==> config.mk <==
export PLATFORM = asap7
export DESIGN_NAME = mem_arbiter
export DESIGN_NICKNAME = d
export VERILOG_FILES = /design/src/rtl/mem_arb_pkg.sv /design/src/rtl/mem_arb_timer.sv /design/src/rtl/mem_arbiter.sv
export SDC_FILE = /design/constraint.sdc
export NUM_CORES = 1
export LEC_CHECK = 0
export BUFFER_PORTS_ARGS = -buffer_cell BUFx2_ASAP7_75t_R
export CAP_MARGIN = 40
export CORE_MARGIN = 1.5
export CORE_UTILIZATION = 40
export CORNER = BC
export CTS_BUF_LIST = BUFx4_ASAP7_75t_R BUFx8_ASAP7_75t_R
export DETAILED_ROUTE_END_ITERATION = 8
export MAX_ROUTING_LAYER = M5
export PLACE_DENSITY = 0.74
export SETUP_SLACK_MARGIN = 40.0
export SYNTH_ARGS = -nofsm -noshare
export SYNTH_HDL_FRONTEND = slang
export SYNTH_SLANG_ARGS = --single-unit
==> constraint.sdc <==
# times in ps, capacitances in fF
create_clock -name cpu_clk -period 200 [get_ports cpu_clk]
set_input_delay 30 -clock cpu_clk [delete_from_list [all_inputs] [get_ports cpu_clk]]
set_output_delay 30 -clock cpu_clk [all_outputs]
set_load 5 [all_outputs]
==> src/rtl/mem_arb_pkg.sv <==
// mem_arb_pkg: shared types and constants for the fetch/data memory arbiter.
package mem_arb_pkg;

  localparam int ARB_ADDR_W = 30;
  localparam int ARB_DATA_W = 32;

  // Data returned to the owner when a bus access times out.
  localparam logic [ARB_DATA_W-1:0] TIMEOUT_FILL = '1;

  typedef enum logic [1:0] {IDLE, BUSY, RESP} arb_state_e;
  typedef enum logic       {OWN_INS, OWN_DAT} arb_owner_e;

endpackage

==> src/rtl/mem_arb_timer.sv <==
// mem_arb_timer: BUSY-cycle watchdog for the arbiter.
// Only present when MEM_TIMEOUT_EN is defined.
`ifdef MEM_TIMEOUT_EN
module mem_arb_timer #(
  parameter int CYCLES = 255
) (
  input  logic cpu_clk,
  input  logic cpu_rst_n,
  input  logic clr,
  input  logic en,
  output logic expire
);

  localparam int CW = $clog2(CYCLES + 1);

  logic [CW-1:0] cnt;

  // expire fires during the CYCLES-th enabled cycle so the FSM leaves on that edge
  assign expire = en && (cnt == CW'(CYCLES - 1));

  // count enabled cycles, restart on every grant
  always_ff @(posedge cpu_clk or negedge cpu_rst_n) begin
    if (!cpu_rst_n)  cnt <= '0;
    else if (clr)    cnt <= '0;
    else if (en)     cnt <= cnt + CW'(1);
  end

endmodule
`endif

==> src/rtl/mem_arbiter.sv <==
// mem_arbiter: shares one hold-until-ack memory port between fetch and data.
// Data has priority; a starvation counter forces a fetch grant after
// STARVE_MAX consecutive data wins. Define MEM_TIMEOUT_EN to abort
// accesses that see no mem_ack within TIMEOUT_CYCLES (sticky mem_err).
module mem_arbiter
  import mem_arb_pkg::*;
#(
  parameter int ADDR_W     = ARB_ADDR_W,
  parameter int DATA_W     = ARB_DATA_W,
  parameter int STARVE_MAX = 4
`ifdef MEM_TIMEOUT_EN
  , parameter int TIMEOUT_CYCLES = 255
`endif
) (
  input  logic                cpu_clk,
  input  logic                cpu_rst_n,
  input  logic                ins_req,
  input  logic [ADDR_W-1:0]   ins_addr,
  output logic                ins_res,
  output logic [DATA_W-1:0]   ins_data,
  input  logic                dat_req,
  input  logic                dat_we,
  input  logic [DATA_W/8-1:0] dat_be,
  input  logic [ADDR_W-1:0]   dat_addr,
  input  logic [DATA_W-1:0]   dat_wdata,
  output logic                dat_res,
  output logic [DATA_W-1:0]   dat_rdata,
  output logic                mem_req,
  output logic                mem_we,
  output logic [DATA_W/8-1:0] mem_be,
  output logic [ADDR_W-1:0]   mem_addr,
  output logic [DATA_W-1:0]   mem_wdata,
  input  logic                mem_ack,
  input  logic [DATA_W-1:0]   mem_rdata,
  output logic                busy,
  output logic                mem_err
);

  localparam int SW = $clog2(STARVE_MAX + 1);

  arb_state_e    state, state_nxt;
  arb_owner_e    owner;
  logic [SW-1:0] starve_cnt;
  logic          grant, done, pick_ins, expire;
  logic [DATA_W-1:0] rdata_sel;

  // fetch wins when alone, or when it has waited out STARVE_MAX data grants
  assign pick_ins = ins_req && (!dat_req || starve_cnt == SW'(STARVE_MAX));

`ifdef MEM_TIMEOUT_EN
  mem_arb_timer #(.CYCLES(TIMEOUT_CYCLES)) u_timer (
    .cpu_clk   (cpu_clk),
    .cpu_rst_n (cpu_rst_n),
    .clr       (grant),
    .en        (state == BUSY),
    .expire    (expire)
  );

  assign rdata_sel = mem_ack ? mem_rdata : DATA_W'(TIMEOUT_FILL);

  // sticky error on an access that ended by timeout rather than ack
  always_ff @(posedge cpu_clk or negedge cpu_rst_n) begin
    if (!cpu_rst_n)          mem_err <= 1'b0;
    else if (done && !mem_ack) mem_err <= 1'b1;
  end
`else
  assign expire    = 1'b0;
  assign rdata_sel = mem_rdata;
  assign mem_err   = 1'b0;
`endif

  // state register
  always_ff @(posedge cpu_clk or negedge cpu_rst_n) begin
    if (!cpu_rst_n) state <= IDLE;
    else            state <= state_nxt;
  end

  // next state and grant/complete strobes; RESP never grants
  always_comb begin
    state_nxt = state;
    grant     = 1'b0;
    done      = 1'b0;
    unique case (state)
      IDLE: if (ins_req || dat_req) begin
        grant     = 1'b1;
        state_nxt = BUSY;
      end
      BUSY: if (mem_ack || expire) begin
        done      = 1'b1;
        state_nxt = RESP;
      end
      RESP:    state_nxt = IDLE;
      default: state_nxt = IDLE;
    endcase
  end

  // bus launch at grant, data capture at completion
  always_ff @(posedge cpu_clk or negedge cpu_rst_n) begin
    if (!cpu_rst_n) begin
      owner     <= OWN_INS;
      mem_req   <= 1'b0;
      mem_we    <= 1'b0;
      mem_be    <= '0;
      mem_addr  <= '0;
      mem_wdata <= '0;
      ins_data  <= '0;
      dat_rdata <= '0;
    end else if (grant) begin
      mem_req <= 1'b1;
      if (pick_ins) begin
        owner     <= OWN_INS;
        mem_we    <= 1'b0;
        mem_be    <= '1;
        mem_addr  <= ins_addr;
        mem_wdata <= '0;
      end else begin
        owner     <= OWN_DAT;
        mem_we    <= dat_we;
        mem_be    <= dat_we ? dat_be : '1;
        mem_addr  <= dat_addr;
        mem_wdata <= dat_wdata;
      end
    end else if (done) begin
      mem_req <= 1'b0;
      if (owner == OWN_INS) ins_data  <= rdata_sel;
      else if (!mem_we)     dat_rdata <= rdata_sel;
    end
  end

  // consecutive data wins while fetch waits; any fetch win or idle fetch clears
  always_ff @(posedge cpu_clk or negedge cpu_rst_n) begin
    if (!cpu_rst_n) starve_cnt <= '0;
    else if (grant) begin
      if (pick_ins || !ins_req)            starve_cnt <= '0;
      else if (starve_cnt != SW'(STARVE_MAX)) starve_cnt <= starve_cnt + SW'(1);
    end
  end

  assign ins_res = (state == RESP) && (owner == OWN_INS);
  assign dat_res = (state == RESP) && (owner == OWN_DAT);
  assign busy    = (state != IDLE);

endmodule
## Word-level counts from Yosys, hierarchy flattened

Index checks and enable logic that the tools add are counted.

| storage, ports and cells | value |
|---|---|
| word-level logic and storage cells | 53 |
| input bits | 134 |
| bits in registers | 138 |
| output and inout port bits | 136 |

| operators by class | value |
|---|---|
| muxes and demuxes | 17 |
| $add $sub $neg | 1 |
| reduce and logical (&&, ||, !) cells | 16 |
| equality and inequality tests | 6 |
| bitwise logic cells | 3 |

Operators by type and width:

| cell | number |
|---|---|
| two-way mux 32 bit | 1 |
| two-way mux 30 bit | 1 |
| two-way mux 1 bit | 8 |
| two-way mux 4 bit | 2 |
| two-way mux 3 bit | 2 |
| nonzero test 2 bit | 3 |
| two-way mux 2 bit | 2 |
| inequality test 2 bit, second input constant | 2 |
| one-hot mux 2 bit (2 select lines) | 1 |
| AND reduction 2 bit | 2 |
| AND reduction 4 bit | 1 |
| adder 3 x 1 -> 3 bit, second input constant | 1 |
| equality test 3 bit, second input constant | 1 |
| logical AND 1 bit | 3 |
| logical OR 1 bit | 3 |
| inequality test 3 bit, second input constant | 1 |
| NOT 1 bit | 3 |
| AND reduction 3 bit | 1 |
| equality test 2 x 1 -> 1 bit, second input constant | 1 |
| equality test 2 bit, second input constant | 1 |
| logical NOT 1 bit | 2 |
| logical NOT 2 bit | 1 |

## Depth between registers and ports, before layout

Gate-level depths: netlist of run 1.

| depth | value |
|---|---|
| depth after elaboration | 6 |
| depth in mapped cells | 6 |

## Least setup slack after synthesis of run 1

No wires, ideal clock.

| path | value |
|---|---|
| kind | reg2reg |
| start point | register state[0] |
| end point | register mem_wdata[10] |
| data arrival time | 158.4 ps |
| period minus slack after synthesis | 174.0 ps |
| buffers on the path | 2 |
| stages on the path, launching flop included | 7 |
| path slack | 26.0 ps |
| setup time | 15.7 ps |
| path through | DFFASRHQNx1 -> AND2x4 -> OA21x2 -> BUFx4f -> BUFx2 -> NAND2x1 -> OAI22x1 |

| between the ends | value |
|---|---|
| longest elaborated chain between the ends | 2 |

RTL lines:

| element | RTL line | text |
|---|---|---|
| start: declaration | mem_arbiter.sv:41 | `arb_state_e state, state_nxt;` |
| start signal: assignment | mem_arbiter.sv:75 | `else state <= state_nxt;` |
| logical NOT 2 bit | mem_arbiter.sv:83 | `unique case (state)` |
| two-way mux 1 bit | mem_arbiter.sv:83 |  |
| end signal: assignment | mem_arbiter.sv:121 | `mem_wdata <= dat_wdata;` |
| end: declaration | mem_arbiter.sv:32 | `output logic [DATA_W-1:0] mem_wdata,` |

No other way between the ends.
A chain may end at the register's enable or synchronous reset.

## Worst setup path after layout of run 1

| path | value |
|---|---|
| start point | register state[0] |
| end point | register dat_rdata[17] |

| between the ends | value |
|---|---|
| longest elaborated chain between the ends | 4 |

RTL lines:

| element | RTL line | text |
|---|---|---|
| logical NOT 2 bit | mem_arbiter.sv:83 |  |
| two-way mux 1 bit | mem_arbiter.sv:83 |  |
| NOT 1 bit (no source line) | n/a |  |
| AND reduction 4 bit (no source line) * | n/a |  |
| end signal: assignment | mem_arbiter.sv:126 | `else if (!mem_we) dat_rdata <= rdata_sel;` |
| end: declaration | mem_arbiter.sv:27 | `output logic [DATA_W-1:0] dat_rdata,` |

Mark *: on every way between the ends. The rest lies on a longest branch, timed or not.

==> results.cfg, run 1 <==
[final_layout]
drive_above_1_share_pct = 61.8
nets = 1596
finalCoreUtilization_pct = 73.3
n_antenna_cell = 0
final_area_sq_um = 175
area_growth_pct = 80.9

[detailed_routing]
drt_iter0_markers = 142
antenna_left = 0
postRouteWirelength_mm = 3.31
post_drt_wl_per_cell_microns = 2.08
drtPass1Iterations = 3
vias = 9597
drc = 0
viasPerCell = 6.04

[power]
power_switching_uw = 3140
powerDensity_nw_per_um2 = 45000
comb_power_share_pct = 62.0
swShare_pct = 40.0
power_frac_clock_pct = 11.9
peakVddDrop_mv = 18.4
p_seq_share_pct = 26.1
finalPower_uw = 7870
p_leak_uw = 0.104
intPower_uw = 4720

[run]
cap_violations = 0

[yosys]
ys_seq_area_share_pct = 54.1
synth_ff_type = DFFASRHQNx1
yosys.area.top_type = DFFASRHQNx1
yosys.cell_types.count = 24
synth_comb_area_leader = compound AO/OA/AOI/OAI gates
yosysMostFrequentCell = INVx1
synth-async-reset-ratio_pct = 100
synth_compound_area_share_pct = 20.7
synth_seq_cells = 138
netlist_area_sq_um = 96.7
synthSimpleGateAreaFrac_pct = 13.1
synthCells = 670
synth_fa_ha_area_share_pct = 0
avgSynthCellArea_sq_um = 0.144
synth.area.top_cells = DFFASRHQNx1 54%, NAND2x1 8.9%, INVx1 7.8%
yosys.area.top_type_share_pct = 54.1
yosys_warnings = 1
synth_common_cells = 172 x INVx1, 138 x DFFASRHQNx1, 98 x NAND2x1, 72 x OA21x2, 33 x AO21x1
synth_xor_area_share_pct = 0.166

[timing]
fin_crit_sh_pct = 96.5
min_period_ps = 193
tightest_slew_ps = 91.5
skew_ps = 4.31
final-setup-viol-count = 0
relSlewSlack_pct = 71.4
finalHoldViolations = 0
finalMaxSlewViolations = 0
rsz0062_at_grt = yes
fmax_ghz = 5.18
setup-tns-final_ps = 0

[cts]
root_buffer = BUFx4
h-tree-depth = 4
cts_tree = built
clockBufferDepth = 2
numClockSinks = 138
numCtsBuffers = 17
clk_latency_ps = 59
path_clk_slew_ps = 16

[grt]
grt_max_degree = 34
grtUsageTotal_pct = 13.9
grt-ovfl-total = 0
grt_pass1_wl_mm = 4.67
grt_pass1_vias = 8928

[floorplanning]
die-width_microns = 18.5
core-area_sq_um = 239
dieArea_sq_um = 344
boundaryPins = 270
row_count = 57
initial_core_util_pct = 40.5
die_h_microns = 18.5

[placement]
io_buffer_count = 268
place_area_sq_um = 125
routabilityCongestion = 0.604
dpl.hpwl_mm = 1.84

[worst_setup_path]
rr_startpoint = state[0]$_DFFE_PN0P_
arrival_ps = 237
path_max_fanout = 8
reg2reg_slack_ps = 7
critPathCaptureType = register
startpoint = state[0]$_DFFE_PN0P_
required_ps = 244
worstSetupStartpointType = register
crit_type = reg2reg

[worst_hold_path]
hold_start = dat_be[1]
holdCritPathClass = in2reg

[outcome]
status = finished, final reports clean
critical path, cell delays in order, from the launching register on:
cell and delay, ps:
DFFASRHQNx1 53, BUFx3 21, OR5x2 38, BUFx6f 20, BUFx12f 18, NAND2x2 8
OA21x2 17
path summary, 6_finish.rpt:
check	end	cells past startpoint
setup / recovery	dat_rdata[17]$_DFFE_PN0P_	6
min in group asynchronous	dat_rdata[31]$_DFFE_PN0P_	4
hold reg to reg	mem_wdata[15]$_DFFE_PN0P_	1
hold / removal	mem_be[1]$_DFFE_PN0P_	3
max in group asynchronous	ins_data[20]$_DFFE_PN0P_	5
setup reg to reg	dat_rdata[17]$_DFFE_PN0P_	6
power by group through the flow:
stage	Clock (uW)	Sequential, uW	Combinational [uW]
finish	938	2050	4880
global route	979	2070	5020
CTS	946	2050	4290
detailed placement	0	2140	3150
global placement	0	2130	3120
floorplan	0	2090	2450
through the flow:
stage          setup slack [ps]  cells  hold slack, ps
2_1_floorplan              32.6    807            13.1
3_3_place_gp               20.0   1172            38.2
3_5_place_dp               18.3   1172            38.5
4_1_cts                    7.50   1524            1.09
5_1_grt                    1.23   1589           0.778
6_report                   7.01   1589            5.43
timing repair:
item,CTS,global route
pin swaps,19,63
resized for setup,228,132
endpoints found under the setup margin,267,272
setup buffers,99,48
gates cloned,25,16
hold endpoints to repair,165,1
hold buffers,196,1
registers in the layout, indices dropped and copies added, names as in the netlist, 2 cells and up:
| signal | flops |
|---|---|
| ins_data | 32 |
| mem_be | 4 |
| dat_rdata | 32 |
| mem_wdata | 32 |
| mem_addr | 30 |
| starve_cnt | 3 |
| state | 2 |
cells by family after synthesis:
kind of cell,after synthesis
buf+inv,213
compound gates,173
simple gates,143
flops,138
other cells,2
xor+xnor,1
per-layer routing:
layer	track usage (%)	vias to the layer above	routed length [microns]
M5	3.26	0	145
M6	-	0	0
M7	-	-	0
M1	-	3516	-
M4	4.21	144	420
M2	22.5	5078	1070
M3	22.1	859	1670
layout make-up:
cell class | instances | area, sq um
tie cells | 139 | 6.08
clock buffers | 17 | 2.90
multi-input cells | 318 | 38.3
fillers | 958 | 63.6
clock inverters | 15 | 2.84
flip-flops and latches | 138 | 52.3
repair buffers | 676 | 61.5
inverters | 172 | 7.55
well taps | 114 | 3.32
cells in the final DEF, fill, tap and decap left out, drive strengths merged, types with 30 or more instances in the layout:
master       n
INV        181
NAND2       98
TIEHI      138
NOR2        30
AO21        33
BUF        693
OA22        30
OA21        73
OAI22       32
DFFASRHQN  138
Note: power is estimated with default switching activity, not from simulation.
==> run 2: changes to the inputs <==
--- a/config.mk
+++ b/config.mk
@@ -10,7 +10,6 @@
 export CORE_MARGIN = 1.5
 export CORE_UTILIZATION = 40
 export CORNER = BC
-export CTS_BUF_LIST = BUFx4_ASAP7_75t_R BUFx8_ASAP7_75t_R
 export DETAILED_ROUTE_END_ITERATION = 8
 export MAX_ROUTING_LAYER = M5
 export PLACE_DENSITY = 0.74
==> run 2 against run 1 <==
  * Via count increased by 3.9%
  * Flip-flop and latch count unchanged
  * Routed wire length up 7.5%
  * Global-route usage is essentially flat
  * Worst setup slack worse by 2.0 ps
  * Maximum frequency shrank 1.0%
  * Critical path depth increased by 3
  * Final cell count is 2.3% higher
  * Final area increased by 3.1%
  * Critical endpoint is now mem_addr[1]$_DFFE_PN0P_
==> results.cfg, run 2 (synthesis gave the netlist of run 1 again) <==
[grt]
grt_pass1_vias = 9048
grt_pass1_wl_mm = 4.71
grt_max_degree = 34
grtUsageTotal_pct = 13.9
grt-ovfl-total = 0

[floorplanning]
initial_core_util_pct = 40.5
die_h_microns = 18.5
die-width_microns = 18.5
row_count = 57
boundaryPins = 270
core-area_sq_um = 239
dieArea_sq_um = 344

[worst_setup_path]
crit_buf_inv = 5
reg2reg_slack_ps = 5
worstSetupStartpointType = register
worst_path_max_delay_cell = DFFASRHQNx1
required_ps = 247
path_max_fanout = 7
crit_chain = BUFx3 > AND2x4 > BUFx6f > OAI21x1 > BUFx6f > BUFx6f > BUFx12f > AO21x1 > OA22x2
arrival_ps = 242
path_depth = 9
crit_family = buffers and inverters
crit_type = reg2reg
crit_top_cell = BUFx6f
cpPeakStageDelay_ps = 46
worstRegToRegCells = 9
rr_startpoint = state[0]$_DFFE_PN0P_
critPathCaptureType = register
startpoint = state[0]$_DFFE_PN0P_

[placement]
routabilityCongestion = 0.604
dpl.hpwl_mm = 1.84
io_buffer_count = 268

[timing]
whs_ps = 1.77
fin_crit_sh_pct = 97.5
fmax_ghz = 5.13
final-setup-viol-count = 0
rsz0062_at_grt = yes
min_period_ps = 195
finalHoldViolations = 0
relSlewSlack_pct = 62.1
tightest_slew_ps = 121
setup-tns-final_ps = 0
finalMaxSlewViolations = 0
skew_ps = 3.62

[power]
peakVddDrop_mv = 19.5
finalPower_uw = 8270
power_switching_uw = 3260
powerDensity_nw_per_um2 = 45800
intPower_uw = 5000
p_seq_share_pct = 24.8
comb_power_share_pct = 62.4
p_leak_uw = 0.110
swShare_pct = 39.5
power_frac_clock_pct = 12.8

[detailed_routing]
wl_m2_mm = 1.11
vias = 9976
drt_iter0_markers = 163
antenna_left = 0
viasPerCell = 6.14
dr_wl_m3_mm = 1.84
drc = 0
post_drt_wl_per_cell_microns = 2.19
dr_wl_m4_microns = 452
drtPass1Iterations = 3
postRouteWirelength_mm = 3.56

[final_layout]
nets = 1632
drive_above_1_share_pct = 63.2
n_antenna_cell = 0
most-common-layout-cells = 340 x BUFx2, 283 x BUFx3, 169 x INVx1, 138 x DFFASRHQNx1, 138 x TIEHIx1
area_growth_pct = 86.5
n_fill_cell = 916
final_common_cell = BUFx2
top_regs = dat_rdata: 32 flops, ins_data: 32 flops, mem_wdata: 32 flops

[cts]
clockBufferDepth = 2
numClockSinks = 138
path_clk_slew_ps = 15
root_buffer = BUFx4
numCtsBuffers = 17
cts_tree = built
clk_latency_ps = 62
h-tree-depth = 4

[worst_hold_path]
hold_path_depth = 5
holdCritPathClass = in2reg
hold_start = dat_wdata[2]

[run]
cap_violations = 0

[outcome]
status = finished, final reports clean
[run 2: changes by cell type in the layout (fill, tap and decap cells not counted), sizes merged]
cell,delta
BUF,+35
OA21,+1
[run 2: metrics by stage]
step	worst slack, ps	cells	utilization [%]	instance area (sq um)
6_report	4.96	1625	75.6	180
5_1_grt	1.66	1625	75.6	180
4_1_cts	5.68	1533	69.1	165
3_5_place_dp	18.3	1172	52.4	125
3_3_place_gp	20.0	1172	52.4	125
2_1_floorplan	32.6	807	-	105
[run 2: worst paths after layout]
check	end
min in group asynchronous	mem_addr[25]$_DFFE_PN0P_
max reg2reg	mem_addr[1]$_DFFE_PN0P_
max in group asynchronous	dat_rdata[3]$_DFFE_PN0P_
max	mem_addr[1]$_DFFE_PN0P_
min reg2reg	mem_wdata[15]$_DFFE_PN0P_
min	mem_wdata[2]$_DFFE_PN0P_
[run 2: worst reg2reg max path: stages, from the launching register on]
cell and delay (ps):
DFFASRHQNx1 46, BUFx3 19, AND2x4 16, BUFx6f 14, OAI21x1 8, BUFx6f 19
BUFx6f 18, BUFx12f 12, AO21x1 13, OA22x2 17
[run 2: timing repair]
item                                    in CTS  in global routing
endpoints found under the setup margin     267                270
setup buffers                              106                 66
endpoints found under the hold margin      167                  6
gates resized for setup                    244                145
cloned                                      24                 20
hold buffers                               199                  6
pin swaps                                   32                 56
[run 2: power groups by stage]
stage | Combinational, uW | Sequential (uW) | Clock [uW]
2_1_floorplan | 2450 | 2090 | 0
3_3_place_gp | 3120 | 2130 | 0
3_5_place_dp | 3150 | 2140 | 0
4_1_cts | 4310 | 2050 | 1060
5_1_grt | 5310 | 2070 | 1090
6_report | 5160 | 2050 | 1060
[run 2: per-layer routing]
layer,track usage (%),share of wire (%)
M2,22.9,31
M3,21.8,52
M4,4.14,13
M5,3.30,4.5
M6,-,0
M7,-,0
[run 2: final cells by class]
cell class,count,area (sq um),area share (%)
multi-input combinational,319,38.9,21.5
clock buffer,17,3.37,1.87
timing repair buffer,711,66.0,36.6
tap,114,3.32,1.84
clock inverter,15,2.84,1.58
inverter,172,7.58,4.20
sequential,138,52.3,29.0
tie,139,6.08,3.37
==> run 3: changes to the inputs <==
--- a/config.mk
+++ b/config.mk
@@ -11,6 +11,7 @@
 export CORE_UTILIZATION = 40
 export CORNER = BC
 export DETAILED_ROUTE_END_ITERATION = 8
+export HOLD_SLACK_MARGIN = 10.0
 export MAX_ROUTING_LAYER = M5
 export PLACE_DENSITY = 0.74
 export SETUP_SLACK_MARGIN = 40.0
==> run 3 against run 2 <==
  * Power rose by 0.55%
  * First-iteration DRC count is 42% higher
  * Hold slack better by 11 ps
  * Sequential share of layout area shrank 1.2 points
  * Maximum frequency decreased by 0.53%
  * Count of clock-buffer cells in the layout is the same
  * Global-route usage is 0.96 points higher
  * Core utilization increased by 3.2 points
  * Die area unchanged
  * Largest cell class unchanged
  * Largest power group unchanged
==> results.cfg, run 3 (synthesis gave the netlist of run 1 again) <==
[outcome]
status = finished, final reports clean

[power]
peakVddDrop_mv = 20.1
finalPower_uw = 8310
powerDensity_nw_per_um2 = 44200
p_leak_uw = 0.115

[timing]
fmax_ghz = 5.10
tightest_slew_ps = 131
fin_crit_sh_pct = 98.0
finalHoldViolations = 0
finalMaxSlewViolations = 0
final-setup-viol-count = 0
relSlewSlack_pct = 59.0
rsz0062_at_grt = yes
skew_ps = 3.72
setup-tns-final_ps = 0
min_period_ps = 196

[floorplanning]
row_count = 57
die-width_microns = 18.5
dieArea_sq_um = 344
core-area_sq_um = 239
boundaryPins = 270
initial_core_util_pct = 40.5
die_h_microns = 18.5

[worst_hold_path]
holdCritPathClass = in2reg

[final_layout]
nets = 1748
top_regs = dat_rdata: 32 flops, ins_data: 32 flops, mem_wdata: 32 flops
most-common-layout-cells = 465 x BUFx2, 278 x BUFx3, 169 x INVx1, 138 x DFFASRHQNx1, 138 x TIEHIx1
n_antenna_cell = 0
drive_above_1_share_pct = 65.6
finalCoreUtilization_pct = 78.8
final_area_sq_um = 188
final_common_cell = BUFx2
stdcell_count = 1741
area_growth_pct = 94.5

[cts]
root_buffer = BUFx4
numCtsBuffers = 17
clk_latency_ps = 62
path_clk_slew_ps = 16
clockBufferDepth = 2
numClockSinks = 138
h-tree-depth = 4
cts_tree = built

[grt]
grtUsageTotal_pct = 14.9
grt_pass1_wl_mm = 4.98
grt-ovfl-total = 0
grt_max_degree = 34
grt_pass1_vias = 9457

[worst_setup_path]
crit_type = reg2reg
path_max_fanout = 8
arrival_ps = 245
critPathCaptureType = register
worstSetupStartpointType = register
required_ps = 249

[detailed_routing]
drc = 0
vias = 10700
postRouteWirelength_mm = 4.04
drt_iter0_markers = 232
viasPerCell = 6.15
drtPass1Iterations = 4
post_drt_wl_per_cell_microns = 2.32
antenna_left = 0

[placement]
place_area_sq_um = 125
placedCellCount = 1172
dpl.hpwl_mm = 1.84
io_buffer_count = 268
routabilityCongestion = 0.604

[run]
cap_violations = 0
[run 3: changes by cell type in the layout (fill, tap and decap cells not counted)]
cell     change
BUFx12f      -2
BUFx2      +125
BUFx3        -5
BUFx4        -1
BUFx4f       -2
BUFx6f       +1
NAND2x1      +4
NAND2x2      -4
[run 3: path summary, 6_finish.rpt]
kind,start,end,slack [ps],cells after the start
min,dat_wdata[10],mem_wdata[10]$_DFFE_PN0P_,13,6
min in group asynchronous,cpu_rst_n,mem_be[1]$_DFFE_PN0P_,22,5
max,starve_cnt[0]$_DFFE_PN0P_,mem_addr[16]$_DFFE_PN0P_,4,7
max in group asynchronous,cpu_rst_n,dat_rdata[3]$_DFFE_PN0P_,117,5
min reg2reg,mem_wdata[10]$_DFFE_PN0P_,mem_wdata[10]$_DFFE_PN0P_,48,2
max reg2reg,starve_cnt[0]$_DFFE_PN0P_,mem_addr[16]$_DFFE_PN0P_,4,7
[run 3: cell type report]
class | count | area [sq um]
clock buffer | 17 | 3.37
tap | 114 | 3.32
tie | 139 | 6.08
fill | 816 | 50.4
multi-input combinational | 319 | 38.6
clock inverter | 15 | 2.84
timing repair buffer | 827 | 73.9
inverter | 172 | 7.58
sequential | 138 | 52.3
[run 3: stage by stage]
stage	hold slack, ps	setup slack [ps]
3_3_place_gp	38.2	20.0
5_1_grt	11.1	1.53
4_1_cts	-5.11	5.68
3_5_place_dp	38.5	18.3
2_1_floorplan	13.1	32.6
6_report	12.8	3.92
[run 3: per-layer routing]
layer,GRT usage [%],vias up,part of all wire (%),wire [microns]
M3,24.4,992,53,2130
M5,3.49,0,5.7,230
M2,23.4,5700,29,1170
M4,4.29,200,13,513
M1,-,3822,-,-
M6,-,0,0,0
M7,-,-,0,0
[run 3: critical path, stage by stage, from the launching register on]
cell         delay (ps)
DFFASRHQNx1          48
AND2x2               20
AO32x2               33
BUFx6f               18
BUFx6f               14
BUFx12f              15
NOR2x1               11
OA22x2               18
[run 3: power by group]
group / internal (uW) / switching, uW / leakage, uW
logic: 2680 / 2510 / 0.0936
registers: 1770 / 285 / 0.0166
clock network: 532 / 532 / 0.00446
[run 3: repair_timing]
item,4_1_cts,5_1_grt
endpoints found under the hold margin,170,47
gates resized for setup,244,136
hold buffers,268,62
setup buffers,106,58
gates cloned,24,19
endpoints found under the setup margin,267,270
pin swaps,32,53
